==> src/rtl/dmem_host_ctrl_if.sv <==
// Bundle of streams, memory-port and core-control signals between dmem_host_ctrl
// (master side) and its surroundings (slave side).
interface dmem_host_ctrl_if #(
  parameter int ADDR_W = 16,
  parameter int DATA_W = 16
);
  logic              go;
  logic [DATA_W-1:0] in_data;
  logic              in_valid;
  logic              in_ready;
  logic [DATA_W-1:0] out_data;
  logic              out_valid;
  logic              out_ready;
  logic [1:0]        addr_mux_select;
  logic [ADDR_W-1:0] dmem_addr;
  logic [DATA_W-1:0] dmem_wdata;
  logic              dmem_we;
  logic [DATA_W-1:0] dmem_rdata;
  logic              core_reset;
  logic              core_start;
  logic              core_end;
  logic              busy;
  logic              done;
  logic [31:0]       mult_cycles;
  logic [3:0]        state_dbg;

  modport master (
    input  go, in_data, in_valid, out_ready, dmem_rdata, core_end,
    output in_ready, out_data, out_valid, addr_mux_select, dmem_addr,
           dmem_wdata, dmem_we, core_reset, core_start, busy, done,
           mult_cycles, state_dbg
  );

  modport slave (
    output go, in_data, in_valid, out_ready, dmem_rdata, core_end,
    input  in_ready, out_data, out_valid, addr_mux_select, dmem_addr,
           dmem_wdata, dmem_we, core_reset, core_start, busy, done,
           mult_cycles, state_dbg
  );
endinterface

==> src/rtl/dmem_host_ctrl.sv <==
// Host-side controller for top's data memory port: loads a word stream into
// dmem, pulses core reset/start, times the run, then dumps a result window.
module dmem_host_ctrl #(
  parameter int ADDR_W     = 16,
  parameter int DATA_W     = 16,
  parameter int LOAD_WORDS = 1000,
  parameter int DUMP_WORDS = 997
) (
  input  logic             clk,
  input  logic             RESET,
  dmem_host_ctrl_if.master bus
);

  localparam logic [3:0] S_IDLE     = 4'd0;
  localparam logic [3:0] S_LOAD     = 4'd1;
  localparam logic [3:0] S_CRST     = 4'd2;
  localparam logic [3:0] S_CGAP     = 4'd3;
  localparam logic [3:0] S_CSTART   = 4'd4;
  localparam logic [3:0] S_WAIT_END = 4'd5;
  localparam logic [3:0] S_RD_ADDR  = 4'd6;
  localparam logic [3:0] S_RD_WAIT  = 4'd7;
  localparam logic [3:0] S_RD_OUT   = 4'd8;
  localparam logic [3:0] S_DONE     = 4'd9;

  localparam logic [ADDR_W-1:0] LOAD_LAST = ADDR_W'(LOAD_WORDS - 1);
  localparam logic [ADDR_W:0]   DUMP_N    = (ADDR_W + 1)'(DUMP_WORDS);

  logic [3:0]        state_q, state_d;
  logic [ADDR_W-1:0] cnt_q, cnt_d, cnt_inc;
  logic              phase_q, phase_d;
  logic              load_fin_q, load_fin_d;
  logic [1:0]        mux_q, mux_d;
  logic [ADDR_W-1:0] addr_q, addr_d;
  logic [DATA_W-1:0] wdata_q, wdata_d;
  logic              we_q, we_d;
  logic [DATA_W-1:0] out_data_q, out_data_d;
  logic              out_valid_q, out_valid_d;
  logic              core_reset_q, core_reset_d;
  logic              core_start_q, core_start_d;
  logic              busy_q, busy_d;
  logic              done_q, done_d;
  logic [31:0]       mult_q, mult_d, mult_inc;
  logic              in_rdy;

  // Both streams use valid/ready: a word moves on a rising edge where valid and
  // ready are both high; a source holds valid and data stable until then.
  // in_ready drops as soon as the final load word is taken.
  assign in_rdy   = (state_q == S_LOAD) && !load_fin_q;
  assign cnt_inc  = cnt_q + ADDR_W'(1);
  assign mult_inc = (mult_q == 32'hFFFF_FFFF) ? mult_q : mult_q + 32'd1;

  always_comb begin
    state_d    = state_q;
    cnt_d      = cnt_q;
    phase_d    = 1'b0;
    load_fin_d = load_fin_q;
    addr_d     = addr_q;
    wdata_d    = wdata_q;
    we_d       = 1'b0;
    out_data_d = out_data_q;
    done_d     = done_q;
    mult_d     = mult_q;

    case (state_q)
      S_IDLE: begin
        if (bus.go) begin
          done_d     = 1'b0;
          mult_d     = '0;
          cnt_d      = '0;
          load_fin_d = 1'b0;
          state_d    = (LOAD_WORDS == 0) ? S_CRST : S_LOAD;
        end
      end
      S_LOAD: begin
        // The last write is still on the bus this cycle; leave once it lands.
        if (load_fin_q) begin
          load_fin_d = 1'b0;
          state_d    = S_CRST;
        end else if (bus.in_valid) begin
          addr_d  = cnt_q;
          wdata_d = bus.in_data;
          we_d    = 1'b1;
          cnt_d   = cnt_inc;
          if (cnt_q == LOAD_LAST) load_fin_d = 1'b1;
        end
      end
      S_CRST: begin
        if (phase_q) state_d = S_CGAP;
        else         phase_d = 1'b1;
      end
      S_CGAP: begin
        if (phase_q) state_d = S_CSTART;
        else         phase_d = 1'b1;
      end
      S_CSTART: begin
        mult_d  = mult_inc;
        state_d = S_WAIT_END;
      end
      S_WAIT_END: begin
        mult_d = mult_inc;
        if (bus.core_end) begin
          cnt_d   = '0;
          state_d = (DUMP_WORDS == 0) ? S_DONE : S_RD_ADDR;
        end
      end
      S_RD_ADDR: state_d = S_RD_WAIT;
      S_RD_WAIT: begin
        out_data_d = bus.dmem_rdata;
        state_d    = S_RD_OUT;
      end
      S_RD_OUT: begin
        if (bus.out_ready) begin
          cnt_d   = cnt_inc;
          state_d = ({1'b0, cnt_inc} < DUMP_N) ? S_RD_ADDR : S_DONE;
        end
      end
      S_DONE:  state_d = S_IDLE;
      default: state_d = S_IDLE;
    endcase

    // Registered outputs are decoded from the next state so they line up with it.
    if (state_d == S_RD_ADDR) addr_d = cnt_d;
    if (state_d == S_DONE)    done_d = 1'b1;
    case (state_d)
      S_LOAD:                        mux_d = 2'd1;
      S_RD_ADDR, S_RD_WAIT, S_RD_OUT: mux_d = 2'd2;
      default:                       mux_d = 2'd0;
    endcase
    out_valid_d  = (state_d == S_RD_OUT);
    core_reset_d = (state_d == S_CRST);
    core_start_d = (state_d == S_CSTART);
    busy_d       = (state_d != S_IDLE);
  end

  always_ff @(posedge clk or posedge RESET) begin
    if (RESET) begin
      state_q      <= S_IDLE;
      cnt_q        <= '0;
      phase_q      <= 1'b0;
      load_fin_q   <= 1'b0;
      mux_q        <= 2'd0;
      addr_q       <= '0;
      wdata_q      <= '0;
      we_q         <= 1'b0;
      out_data_q   <= '0;
      out_valid_q  <= 1'b0;
      core_reset_q <= 1'b0;
      core_start_q <= 1'b0;
      busy_q       <= 1'b0;
      done_q       <= 1'b0;
      mult_q       <= '0;
    end else begin
      state_q      <= state_d;
      cnt_q        <= cnt_d;
      phase_q      <= phase_d;
      load_fin_q   <= load_fin_d;
      mux_q        <= mux_d;
      addr_q       <= addr_d;
      wdata_q      <= wdata_d;
      we_q         <= we_d;
      out_data_q   <= out_data_d;
      out_valid_q  <= out_valid_d;
      core_reset_q <= core_reset_d;
      core_start_q <= core_start_d;
      busy_q       <= busy_d;
      done_q       <= done_d;
      mult_q       <= mult_d;
    end
  end

  assign bus.in_ready        = in_rdy;
  assign bus.out_data        = out_data_q;
  assign bus.out_valid       = out_valid_q;
  assign bus.addr_mux_select = mux_q;
  assign bus.dmem_addr       = addr_q;
  assign bus.dmem_wdata      = wdata_q;
  assign bus.dmem_we         = we_q;
  assign bus.core_reset      = core_reset_q;
  assign bus.core_start      = core_start_q;
  assign bus.busy            = busy_q;
  assign bus.done            = done_q;
  assign bus.mult_cycles     = mult_q;
  assign bus.state_dbg       = state_q;

endmodule

==> src/flat_wrapper.sv <==
// flat-port wrapper written by rule: the top's interface ports become plain ports
module dmem_host_ctrl_flat 
#(
  parameter int ADDR_W     = 16,
  parameter int DATA_W     = 16,
  parameter int LOAD_WORDS = 1000,
  parameter int DUMP_WORDS = 997
)
  (clk, RESET, bus_go, bus_in_data, bus_in_valid, bus_out_ready, bus_dmem_rdata, bus_core_end, bus_in_ready, bus_out_data, bus_out_valid, bus_addr_mux_select, bus_dmem_addr, bus_dmem_wdata, bus_dmem_we, bus_core_reset, bus_core_start, bus_busy, bus_done, bus_mult_cycles, bus_state_dbg);
  dmem_host_ctrl_if #(.ADDR_W(ADDR_W), .DATA_W(DATA_W)) bus_i ();
  input  logic clk;
  input  logic RESET;
  input wire logic [$bits(bus_i.go)-1:0] bus_go;
  input wire logic [$bits(bus_i.in_data)-1:0] bus_in_data;
  input wire logic [$bits(bus_i.in_valid)-1:0] bus_in_valid;
  input wire logic [$bits(bus_i.out_ready)-1:0] bus_out_ready;
  input wire logic [$bits(bus_i.dmem_rdata)-1:0] bus_dmem_rdata;
  input wire logic [$bits(bus_i.core_end)-1:0] bus_core_end;
  output wire logic [$bits(bus_i.in_ready)-1:0] bus_in_ready;
  output wire logic [$bits(bus_i.out_data)-1:0] bus_out_data;
  output wire logic [$bits(bus_i.out_valid)-1:0] bus_out_valid;
  output wire logic [$bits(bus_i.addr_mux_select)-1:0] bus_addr_mux_select;
  output wire logic [$bits(bus_i.dmem_addr)-1:0] bus_dmem_addr;
  output wire logic [$bits(bus_i.dmem_wdata)-1:0] bus_dmem_wdata;
  output wire logic [$bits(bus_i.dmem_we)-1:0] bus_dmem_we;
  output wire logic [$bits(bus_i.core_reset)-1:0] bus_core_reset;
  output wire logic [$bits(bus_i.core_start)-1:0] bus_core_start;
  output wire logic [$bits(bus_i.busy)-1:0] bus_busy;
  output wire logic [$bits(bus_i.done)-1:0] bus_done;
  output wire logic [$bits(bus_i.mult_cycles)-1:0] bus_mult_cycles;
  output wire logic [$bits(bus_i.state_dbg)-1:0] bus_state_dbg;
  assign bus_i.go = bus_go;
  assign bus_i.in_data = bus_in_data;
  assign bus_i.in_valid = bus_in_valid;
  assign bus_i.out_ready = bus_out_ready;
  assign bus_i.dmem_rdata = bus_dmem_rdata;
  assign bus_i.core_end = bus_core_end;
  assign bus_in_ready = bus_i.in_ready;
  assign bus_out_data = bus_i.out_data;
  assign bus_out_valid = bus_i.out_valid;
  assign bus_addr_mux_select = bus_i.addr_mux_select;
  assign bus_dmem_addr = bus_i.dmem_addr;
  assign bus_dmem_wdata = bus_i.dmem_wdata;
  assign bus_dmem_we = bus_i.dmem_we;
  assign bus_core_reset = bus_i.core_reset;
  assign bus_core_start = bus_i.core_start;
  assign bus_busy = bus_i.busy;
  assign bus_done = bus_i.done;
  assign bus_mult_cycles = bus_i.mult_cycles;
  assign bus_state_dbg = bus_i.state_dbg;
  dmem_host_ctrl #(.ADDR_W(ADDR_W), .DATA_W(DATA_W), .LOAD_WORDS(LOAD_WORDS), .DUMP_WORDS(DUMP_WORDS)) u_core (.clk(clk), .RESET(RESET), .bus(bus_i));
endmodule
==> config.mk <==
export PLATFORM = ihp-sg13g2
export DESIGN_NAME = dmem_host_ctrl_flat
export DESIGN_NICKNAME = d
export VERILOG_FILES = /design/src/rtl/dmem_host_ctrl_if.sv /design/src/rtl/dmem_host_ctrl.sv /design/src/flat_wrapper.sv
export SDC_FILE = /design/constraint.sdc
export NUM_CORES = 1
export LEC_CHECK = 0
export ABC_CLOCK_PERIOD_IN_PS = 2800
export BUFFER_PORTS_ARGS = -buffer_cell sg13g2_buf_4
export CAP_MARGIN = 20
export CORE_MARGIN = 22
export CORE_UTILIZATION = 30
export DETAILED_ROUTE_END_ITERATION = 10
export GPL_TIMING_DRIVEN = 0
export PLACE_DENSITY = 0.58
export SLEW_MARGIN = 20
export SYNTH_ARGS = -nofsm -noshare
export SYNTH_HDL_FRONTEND = slang
export SYNTH_SLANG_ARGS = --single-unit
==> constraint.sdc <==
create_clock -name clk -period 2.8 [get_ports clk]
set_input_delay 0.84 -clock clk [delete_from_list [all_inputs] [get_ports clk]]
set_output_delay 0.84 -clock clk [all_outputs]
set_load 0.01 [all_outputs]
======== Yosys cells after proc, flatten, opt, wreduce, memory -nomap -nowiden ========
Cells that the tools add are included.
word-level totals
  input port bits ......................... 38
  output and inout port bits .............. 93
  word-level logic and storage cells ...... 91
  flip-flop bits (word level) ............. 110
cells by class
  $lt $le $gt $ge ......................... 1
  reductions and logical operators ........ 18
  add/sub/neg operators ................... 2
  eq/ne operators ......................... 20
  mux-type cells .......................... 34
  bitwise operators ....................... 1
operator list
  cell                     count
  $mux W16                 9
  $mux W32                 2
  $pmux W16 S4             1
  $pmux W32 S2             1
  $pmux W4 S9              1
  $add A32 B1 Y32 const B  1
  $eq A32 B32 Y1 const B   1
  $eq A4 B3 Y1 const B     7
  $mux W4                  7
  $add A16 B1 Y16 const B  1
  $eq A16 B10 Y1 const B   1
  $lt A16 B10 Y1 const B   1
  $eq A4 B2 Y1 const B     3
  $eq A4 B4 Y1 const B     3
  $reduce_bool A2 Y1       6
  $mux W1                  11
  $reduce_and A3 Y1        3
  $eq A4 B1 Y1 const B     2
  $ne A2 B2 Y1 const B     3
  $logic_not A4 Y1         1
  $pmux W2 S2              1
  $reduce_and A2 Y1        2
  $reduce_bool A4 Y1       1
  $reduce_or A2 Y1         2
  5 further kinds          5

======== Logic depth before layout (Yosys ltp) ========
Gate-level depths: netlist of the first run.
  word-level depth ........................ 8
  depth in mapped cells ................... 10
  gate-level depth less buffers ........... 6

======== Least setup slack after synthesis of the first run ========
No wires, ideal clock.
  path kind ............................... input to register
  start ................................... in bus_in_valid
  end ..................................... reg u_core.addr_q[0], in the netlist u_core.bus.dmem_addr[0]
  required time ........................... 2678 ps
  setup time .............................. 122 ps
  slack ................................... 1148 ps
  arrival ................................. 1530 ps
  cell stages on the path ................. 7
  buffers on the path ..................... 1
  cell sequence ........................... nand2b_1 -> o21ai_1 -> a21oi_1 -> buf_2 -> mux2_1 -> a22oi_1 -> o21ai_1
between the ends
  cells in the longest elaborated chain, start to end .. 4
  elaborated cells on any way between the ends .. 6
  those cells by class .................... 4 x mux; 2 x reduce/logical
RTL lines
  element                    line                   text
  start: declaration         flat_wrapper.sv:15     input wire logic [$bits(bus_i.in_valid)-1:0] bus_in_valid;
  $mux W16                   dmem_host_ctrl.sv:79   end else if (bus.in_valid) begin
  $mux W16                   dmem_host_ctrl.sv:76   if (load_fin_q) begin
  $pmux W16 S4               dmem_host_ctrl.sv:64   case (state_q)
  named net u_core.cnt_d[0]  dmem_host_ctrl.sv:29   logic [ADDR_W-1:0] cnt_q, cnt_d, cnt_inc;
  $mux W16                   dmem_host_ctrl.sv:122  if (state_d == S_RD_ADDR) addr_d = cnt_d;
  end signal: assignment     dmem_host_ctrl.sv:158  addr_q <= addr_d;
  end: declaration           dmem_host_ctrl.sv:33   logic [ADDR_W-1:0] addr_q, addr_d;
The timed path passes the listed nets, and every way through them passes these cells.
A chain may end at the register's enable or synchronous reset.

======== Worst setup path after layout of the first run ========
  start ................................... reg u_core.state_q[3], in the netlist u_core.bus.state_dbg[3]
  end ..................................... out bus_in_ready
between the ends
  cells in the longest elaborated chain, start to end .. 2
RTL lines
  element                   line                   text
  start: declaration        dmem_host_ctrl.sv:28   logic [3:0] state_q, state_d;
  start signal: assignment  dmem_host_ctrl.sv:153  state_q <= state_d;
  $eq A4 B1 Y1              dmem_host_ctrl.sv:48   assign in_rdy = (state_q == S_LOAD) && !load_fin_q;
  $logic_and A1 B1 Y1       dmem_host_ctrl.sv:48
  end: declaration          flat_wrapper.sv:19     output wire logic [$bits(bus_i.in_ready)-1:0] bus_in_ready;
No other way between the ends.

==> summary.txt, run 1 <==
# DRC - 0
synth warn - 1
failing checks - fanout limit
total chip power - 5.39 mW
Clock Root Buffer - buf_8
Placer Congestion - 0.549
worst min-delay path category - register to register
die extent in y - 227 um
WHS Path Cells - 1
status - complete, but fails checks
maximum fanout along the worst path - 8
ys flop type - dfrbpq_1
reg2reg end - u_core.bus.dmem_wdata[9]$_DFFE_PP0P_
worst min-delay path startpoint - u_core.phase_q$_DFF_PP0_
top cells by area, synth - dfrbpq_1 54%, mux2_1 6.3%, nand2_1 3.5%
final slew viol count - 0
fillers - 2024
pre-CTS setup slack - 0.457 ns
critical path's slowest cell - nor3_1
Post-Syn Area per Cell - 18.4 um^2
final critical-path share of the clock period - 78.0%
most frequent cells in the layout - 134 x buf_4, 110 x dfrbpq_1, 57 x buf_1, 48 x nand2_1, 42 x nor2_1
via/cell ratio - 6.10
Worst Hold Slack - 0.297 ns
antenna violations before repair - 0
NumNets Final - 771
Post-CTS Resized - 0
Iteration-0 DRC Markers - 230
Final Instance Count excl. Fillers - 733
WL final - 23.0 mm
share of cells above drive strength 1 - 25.0%
Mapped Area - 0.0100 mm^2
largest net degree at the start of global routing - 17
Placed Cells - 714
core outline area - 0.0331 mm^2
fin worst setup slack - 0.616 ns
Critical Path, Cell by Cell - buf_8 > buf_1 > nor3_1 > and3_1 > buf_4
CP startpoint kind - register
r2r startpoint - u_core.bus.state_dbg[3]$_DFF_PP0_
Die Wd - 227 um
first-pass GRT wire length - 34.9 mm
Ant. Diodes - 0
TritonCTS clock tree - built
Ports - 131
Starting Density - 30.2%
hold-fix buffers at CTS - 0
Worst-Margin Slew - 0.365 ns
max-fanout violation count - 1
vias in the first global route - 4810
Max Cap Viol - 0
postcts setup bufs - 0
commonest non-fill, non-tap cell in the layout - buf_4
DRT Pass-1 Iters - 4
Final Hold Viols - 0
Peak VDD IR - 3.96 mV
wire per inst - 31.4 um
Setup crit end kind - output port
FF+latch count, synth - 110
Vias - 4473
hold path endpoint - u_core.phase_q$_DFF_PP0_
antenna-violating nets left - 0
r2r setup slk - 0.62 ns
post-synth top area share - 53.8%
syn_nets - 582
crit-path max cell delay - 0.25 ns
n_taps - 0
DP Area - 0.0122 mm^2
Max Fclk - 458 MHz
worst skew pair latency - 0.30 ns
number of unique standard cell types used by synthesis - 36
Leakage - 1360 nW
worst-case clock buffer depth - 2
cell taking the most area after synthesis - dfrbpq_1
post-route cell area - 0.0129 mm^2
PortBufs - 130
Max-slew headroom - 85.5%
Sum Neg Setup Slack - 0 ns
register area share after synthesis - 53.8%
crit path kind - register to output port
data required time of the worst path - 1.96 ns
gr usage total - 5.98%
Reg2Reg Depth - 10
Overflow after GRT - 0
die area - 0.0514 mm^2
Row Count - 48
Cell Pwr Density - 416 mW/mm^2
dpl hpwl - 18.5 mm
clk_skew - 0.00558 ns
Sink Count - 110
area delta synth->final - 29.4%
RSZ-0062 raised after global routing - no
min Tclk post-route - 2.18 ns
setup violators final - 0
Syn Inst Count - 544
Final Util - 39.1%
# H-tree levels - 4
CTS clk-pin slew, worst paths - 0.03 ns
CTS Buf Count - 17
worst endpoint data arrival time - 1.34 ns
==> worst max path at each step <==
stage	cells after the start	from	slack [ns]	to
3_5_place_dp	8	bus_in_valid	0.46	u_core.bus.dmem_wdata[12]$_DFFE_PP0P_
3_3_place_gp	2	RESET	0.32	u_core.bus.dmem_addr[12]$_DFFE_PP0P_
6_report	5	u_core.bus.state_dbg[3]$_DFF_PP0_	0.62	bus_in_ready
4_1_cts	10	u_core.bus.state_dbg[3]$_DFF_PP0_	0.59	u_core.bus.dmem_wdata[9]$_DFFE_PP0P_
2_1_floorplan	1	RESET	0.79	u_core.bus.addr_mux_select[0]$_DFF_PP0_
5_1_grt	10	u_core.bus.state_dbg[3]$_DFF_PP0_	0.45	u_core.bus.dmem_wdata[10]$_DFFE_PP0P_
==> logic make-up after synthesis <==
group                  Yosys count  synth area share (%)
AO/OA/AOI/OAI                   87                  8.44
flip-flops                     110                  53.8
XOR/XNOR                        24                  3.48
AND/OR/NAND/NOR                226                  21.0
buffers and inverters           61                  6.72
multiplexers                    36                  6.54
==> cell type report <==
class                   instances  area, um^2  share of cell area [%]
inverters                      20         116                   0.897
plain buffers                  41         559                    4.32
multi-input cells             373        3950                    30.5
repair buffers                170        2180                    16.8
flip-flops and latches        110        5390                    41.6
clock buffers                  17         749                    5.79
clock inverters                 2        10.9                  0.0841
==> report_power, final <==
| part | switching, mW | internal, mW |
|---|---|---|
| combinational | 0.645 | 0.710 |
| sequential | 0.130 | 2.59 |
| clock | 0.453 | 0.858 |
==> synth_stat cells (all sizes together), types with 7 or more instances <==
| library cell | count |
|---|---|
| a22oi | 12 |
| nand3 | 37 |
| nor2 | 43 |
| or3 | 10 |
| dfrbpq | 110 |
| nor3 | 10 |
| a21o | 8 |
| mux2 | 36 |
| nand4 | 20 |
| o21ai | 35 |
| xor2 | 21 |
| a21oi | 31 |
| nand2 | 49 |
| and4 | 7 |
| buf | 41 |
| inv | 20 |
| nand2b | 12 |
| and2 | 13 |
| and3 | 9 |
==> metal layers <==
metal | vias up | wire length [um] | GRT usage, % | share of wire (%)
Metal1 | 2357 | - | - | -
Metal2 | 2055 | 12800 | 15.2 | 56
Metal3 | 59 | 9900 | 9.34 | 43
Metal4 | 2 | 312 | 0.0772 | 1.4
Metal5 | - | 8 | 0 | 0.035
==> worst max-delay path: cells and delay by family, from the launching register on <==
kind / cells / cell delay (ns)
and+or+nand+nor: 2 / 0.47
buffers and inverters: 3 / 0.35
DFF: 1 / 0.22
==> flip-flops by register name, summed over array words and instances, names as in the netlist, 2 cells and up <==
name / cells
u_core.bus.dmem_addr: 16
u_core.bus.dmem_wdata: 16
u_core.cnt_q: 16
u_core.bus.state_dbg: 4
u_core.bus.out_data: 16
u_core.bus.addr_mux_select: 2
u_core.bus.mult_cycles: 32
(Power assumes the default switching activity.)
==> inputs of run 2 (changes only) <==
- ABC_CLOCK_PERIOD_IN_PS: 2800 -> 1900
- clock period: 2.8 -> 1.9 ns (I/O delays scaled with it)
==> summary.txt, run 2 (same netlist as run 1, synthesis figures left out) <==
crit path kind - register to output port
setup violators final - 0
Iteration-0 DRC Markers - 219
Ports - 131
maximum fanout along the worst path - 8
Worst-Margin Slew - 0.340 ns
CP startpoint kind - register
worst-case clock buffer depth - 2
Clock Root Buffer - buf_8
WL final - 23.2 mm
NumNets Final - 778
final slew viol count - 0
pre-CTS setup slack - -0.280 ns
# DRC - 0
DRT Pass-1 Iters - 4
die extent in y - 227 um
Placed Cells - 714
max reg flops - 32
min Tclk post-route - 1.81 ns
largest net degree at the start of global routing - 17
die area - 0.0514 mm^2
Final Hold Viols - 0
worst min-delay path category - register to register
antenna-violating nets left - 0
gr usage total - 6.02%
vias in the first global route - 4822
Max Fclk - 552 MHz
clk_skew - 0.00530 ns
Leakage - 1350 nW
Cell Pwr Density - 614 mW/mm^2
most frequent cells in the layout - 135 x buf_4, 110 x dfrbpq_1, 56 x buf_1, 48 x nand2_1, 42 x nor2_1
CTS Buf Count - 17
commonest non-fill, non-tap cell in the layout - buf_4
Final Util - 39.4%
final critical-path share of the clock period - 95.3%
wire per inst - 31.4 um
Vias - 4544
worst skew pair latency - 0.30 ns
n_taps - 0
failing checks - fanout limit
RSZ-0062 raised after global routing - no
TritonCTS clock tree - built
max-fanout violation count - 1
first-pass GRT wire length - 35.1 mm
core outline area - 0.0331 mm^2
area delta synth->final - 30.3%
status - complete, but fails checks
Starting Density - 30.2%
Row Count - 48
Overflow after GRT - 0
PortBufs - 130
Max Cap Viol - 0
hold-fix buffers at CTS - 0
Final Instance Count excl. Fillers - 740
Die Wd - 227 um
fin worst setup slack - 0.0897 ns
via/cell ratio - 6.14
Sink Count - 110
Peak VDD IR - 5.85 mV
worst endpoint data arrival time - 1.24 ns
Max-slew headroom - 86.4%
share of cells above drive strength 1 - 26.4%
Placer Congestion - 0.549
# H-tree levels - 4
Ant. Diodes - 0
antenna violations before repair - 0
Setup crit end kind - output port
CTS clk-pin slew, worst paths - 0.03 ns
data required time of the worst path - 1.33 ns
dpl hpwl - 18.5 mm
-- run 2: metrics by stage --
| step | cell area [um^2] | hold WS (ns) | setup TNS, ns | power, mW |
|---|---|---|---|---|
| 2_1_floorplan | 10000 | 0.260 | 0 | 5.07 |
| 3_3_place_gp | 11900 | 0.278 | -31.45 | 5.99 |
| 3_5_place_dp | 12200 | 0.286 | -5.14 | 6.07 |
| 4_1_cts | 13000 | 0.292 | 0 | 8.05 |
| 5_1_grt | 13000 | 0.319 | 0 | 8.37 |
| 6_report | 13000 | 0.296 | 0 | 8.00 |
-- run 2: final timing paths --
check / from / endpoint / slack [ns] / cells past startpoint
max reg2reg: u_core.cnt_q[1]$_DFF_PP0_ / u_core.bus.dmem_addr[8]$_DFFE_PP0P_ / 0.14 / 10
min in group asynchronous: RESET / u_core.cnt_q[9]$_DFF_PP0_ / 0.67 / 3
min reg2reg: u_core.phase_q$_DFF_PP0_ / u_core.phase_q$_DFF_PP0_ / 0.30 / 1
max: u_core.bus.state_dbg[1]$_DFF_PP0_ / bus_in_ready / 0.09 / 6
max in group asynchronous: RESET / u_core.bus.dmem_wdata[14]$_DFFE_PP0P_ / 0.40 / 6
min: u_core.phase_q$_DFF_PP0_ / u_core.phase_q$_DFF_PP0_ / 0.30 / 1
-- run 2: worst max-delay path, stage by stage, from the launching register on --
cell and delay (ns):
dfrbpq_1 0.20, buf_4 0.10, buf_1 0.15, nor3_2 0.12
buf_1 0.11, and3_1 0.15, buf_4 0.11
-- run 2: cell type report --
class / instances / area [um^2]
Buffer: 41 / 559
Clock buffer: 17 / 749
Clock inverter: 2 / 10.9
Fill cell: 2016 / 20100
Inverter: 20 / 118
Multi-Input combinational cell: 373 / 3970
Sequential cell: 110 / 5390
Timing Repair Buffer: 177 / 2250
-- run 2: per-layer routing --
| layer | global-route usage, % | share of wire [%] | wire, um |
|---|---|---|---|
| Metal5 | 0 | 0 | 0 |
| Metal4 | 0.103 | 1.8 | 422 |
| Metal3 | 9.36 | 43 | 9940 |
| Metal2 | 15.3 | 55 | 12900 |
-- run 2: report_power, final --
group          internal, mW  switching (mW)  total [mW]
clock network          1.26           0.670        1.94
logic                  1.08           0.977        2.06
registers              3.82           0.191        4.01
-- run 2: timing repair --
action	4_1_cts	5_1_grt
pin swaps	2	4
gates resized for setup	3	9
endpoints found under the setup margin	32	52
setup buffers	2	5
==> inputs of run 3 (changes only) <==
- CTS_BUF_LIST: default -> sg13g2_buf_16
- GPL_TIMING_DRIVEN: 0 -> default
==> summary.txt, run 3 (same netlist as run 1, synthesis figures left out) <==
status - complete, but fails checks
failing checks - fanout limit
die extent in y - 227 um
max-fanout violation count - 1
area delta synth->final - 25.9%
core outline area - 0.0331 mm^2
worst min-delay path category - register to register
# H-tree levels - 4
TritonCTS clock tree - built
Post-CTS Resized - 0
CTS clk-pin slew, worst paths - 0.03 ns
worst endpoint data arrival time - 1.72 ns
share of cells above drive strength 1 - 23.0%
crit path kind - register to register
Final Instance Count excl. Fillers - 716
setup violators final - 0
antenna violations before repair - 0
RSZ-0062 raised after global routing - no
Reg2Reg Depth - 9
reg2reg end - u_core.bus.dmem_addr[8]$_DFFE_PP0P_
Worst-Margin Slew - 0.333 ns
min Tclk post-route - 1.62 ns
final critical-path share of the clock period - 85.3%
dpl hpwl - 18.2 mm
die area - 0.0514 mm^2
data required time of the worst path - 2.00 ns
CP startpoint kind - register
Worst Hold Slack - 0.303 ns
Setup crit end kind - register
commonest non-fill, non-tap cell in the layout - buf_4
Placer Congestion - 0.553
most frequent cells in the layout - 131 x buf_4, 110 x dfrbpq_1, 58 x buf_1, 48 x nand2_1, 42 x nor2_1
Vias - 4394
post-route cell area - 0.0126 mm^2
final slew viol count - 0
CTS Buf Count - 17
Max-slew headroom - 86.7%
Row Count - 48
via/cell ratio - 6.14
PortBufs - 130
Max Cap Viol - 0
worst-case clock buffer depth - 2
Starting Density - 30.2%
Max Fclk - 617 MHz
grt peak-use layer - Metal2
global-route Metal2 utilization - 14.4%
Die Wd - 227 um
Sum Neg Setup Slack - 0 ns
clk_skew - 0.00258 ns
Metal4 Usage GRT - 0.129%
Ports - 131
hold-fix buffers at CTS - 0
Overflow after GRT - 0
Clock Root Buffer - buf_16
antenna-violating nets left - 0
Sink Count - 110
wire per inst - 31.0 um
CP startpoint - u_core.bus.state_dbg[2]$_DFF_PP0_
r2r setup slk - 0.28 ns
Placed Cells - 697
DRT Pass-1 Iters - 4
vias in the first global route - 4624
Cell Pwr Density - 619 mW/mm^2
worst skew pair latency - 0.22 ns
Final Util - 38.1%
# DRC - 0
Setup crit end - u_core.bus.dmem_addr[8]$_DFFE_PP0P_
DP Area - 0.0118 mm^2
Leakage - 1370 nW
grt Metal3 use - 8.96%
Final Hold Viols - 0
WHS Path Cells - 1
max reg flops - 32
first-pass GRT wire length - 33.3 mm
Ant. Diodes - 0
n_taps - 0
Iteration-0 DRC Markers - 181
WL final - 22.2 mm
gr usage total - 5.73%
r2r startpoint - u_core.bus.state_dbg[2]$_DFF_PP0_
Peak VDD IR - 7.00 mV
postcts setup bufs - 0
maximum fanout along the worst path - 8
largest net degree at the start of global routing - 17
NumNets Final - 754
-- run 3: metrics by stage --
step                total power [mW]  setup WS, ns
CTS                             7.89         0.262
finish                          7.80         0.280
floorplan                       5.07         0.159
detailed placement              5.92         0.193
global placement                5.89         0.202
global route                    8.14         0.139
-- run 3: critical path, cell delays in order (launching register included) --
cell      delay (ns)
dfrbpq_1        0.21
buf_1           0.18
buf_1           0.18
nor3_1          0.07
and2_1          0.09
a21oi_1         0.27
buf_1           0.22
nand2_1         0.10
a21oi_1         0.09
nand3b_1        0.08
-- run 3: where the power goes --
part	total (mW)	switching (mW)	internal (mW)
clock network	1.94	0.650	1.29
logic	1.80	0.874	0.928
registers	4.05	0.230	3.82
total	7.80	1.75	6.04
-- run 3: final cells by class --
type / instances / area [um^2]
clock buffers: 17 / 771
clock inverters: 2 / 10.9
fillers: 2075 / 20500
inverters: 20 / 116
multi-input cells: 373 / 3950
flip-flops and latches: 110 / 5390
repair buffers: 194 / 2370
-- run 3: layer usage --
layer | share of wire [%] | wire length (um)
Metal2 | 55 | 12200
Metal3 | 43 | 9520
Metal4 | 2.0 | 447
Metal5 | 0 | 0
-- run 3: worst min path at each step --
stage                                   from                       end  slack [ns]
floorplan           u_core.phase_q$_DFF_PP0_  u_core.phase_q$_DFF_PP0_        0.26
global placement    u_core.phase_q$_DFF_PP0_  u_core.phase_q$_DFF_PP0_        0.28
detailed placement  u_core.phase_q$_DFF_PP0_  u_core.phase_q$_DFF_PP0_        0.29
CTS                 u_core.phase_q$_DFF_PP0_  u_core.phase_q$_DFF_PP0_        0.30
global route        u_core.phase_q$_DFF_PP0_  u_core.phase_q$_DFF_PP0_        0.32
finish              u_core.phase_q$_DFF_PP0_  u_core.phase_q$_DFF_PP0_        0.30
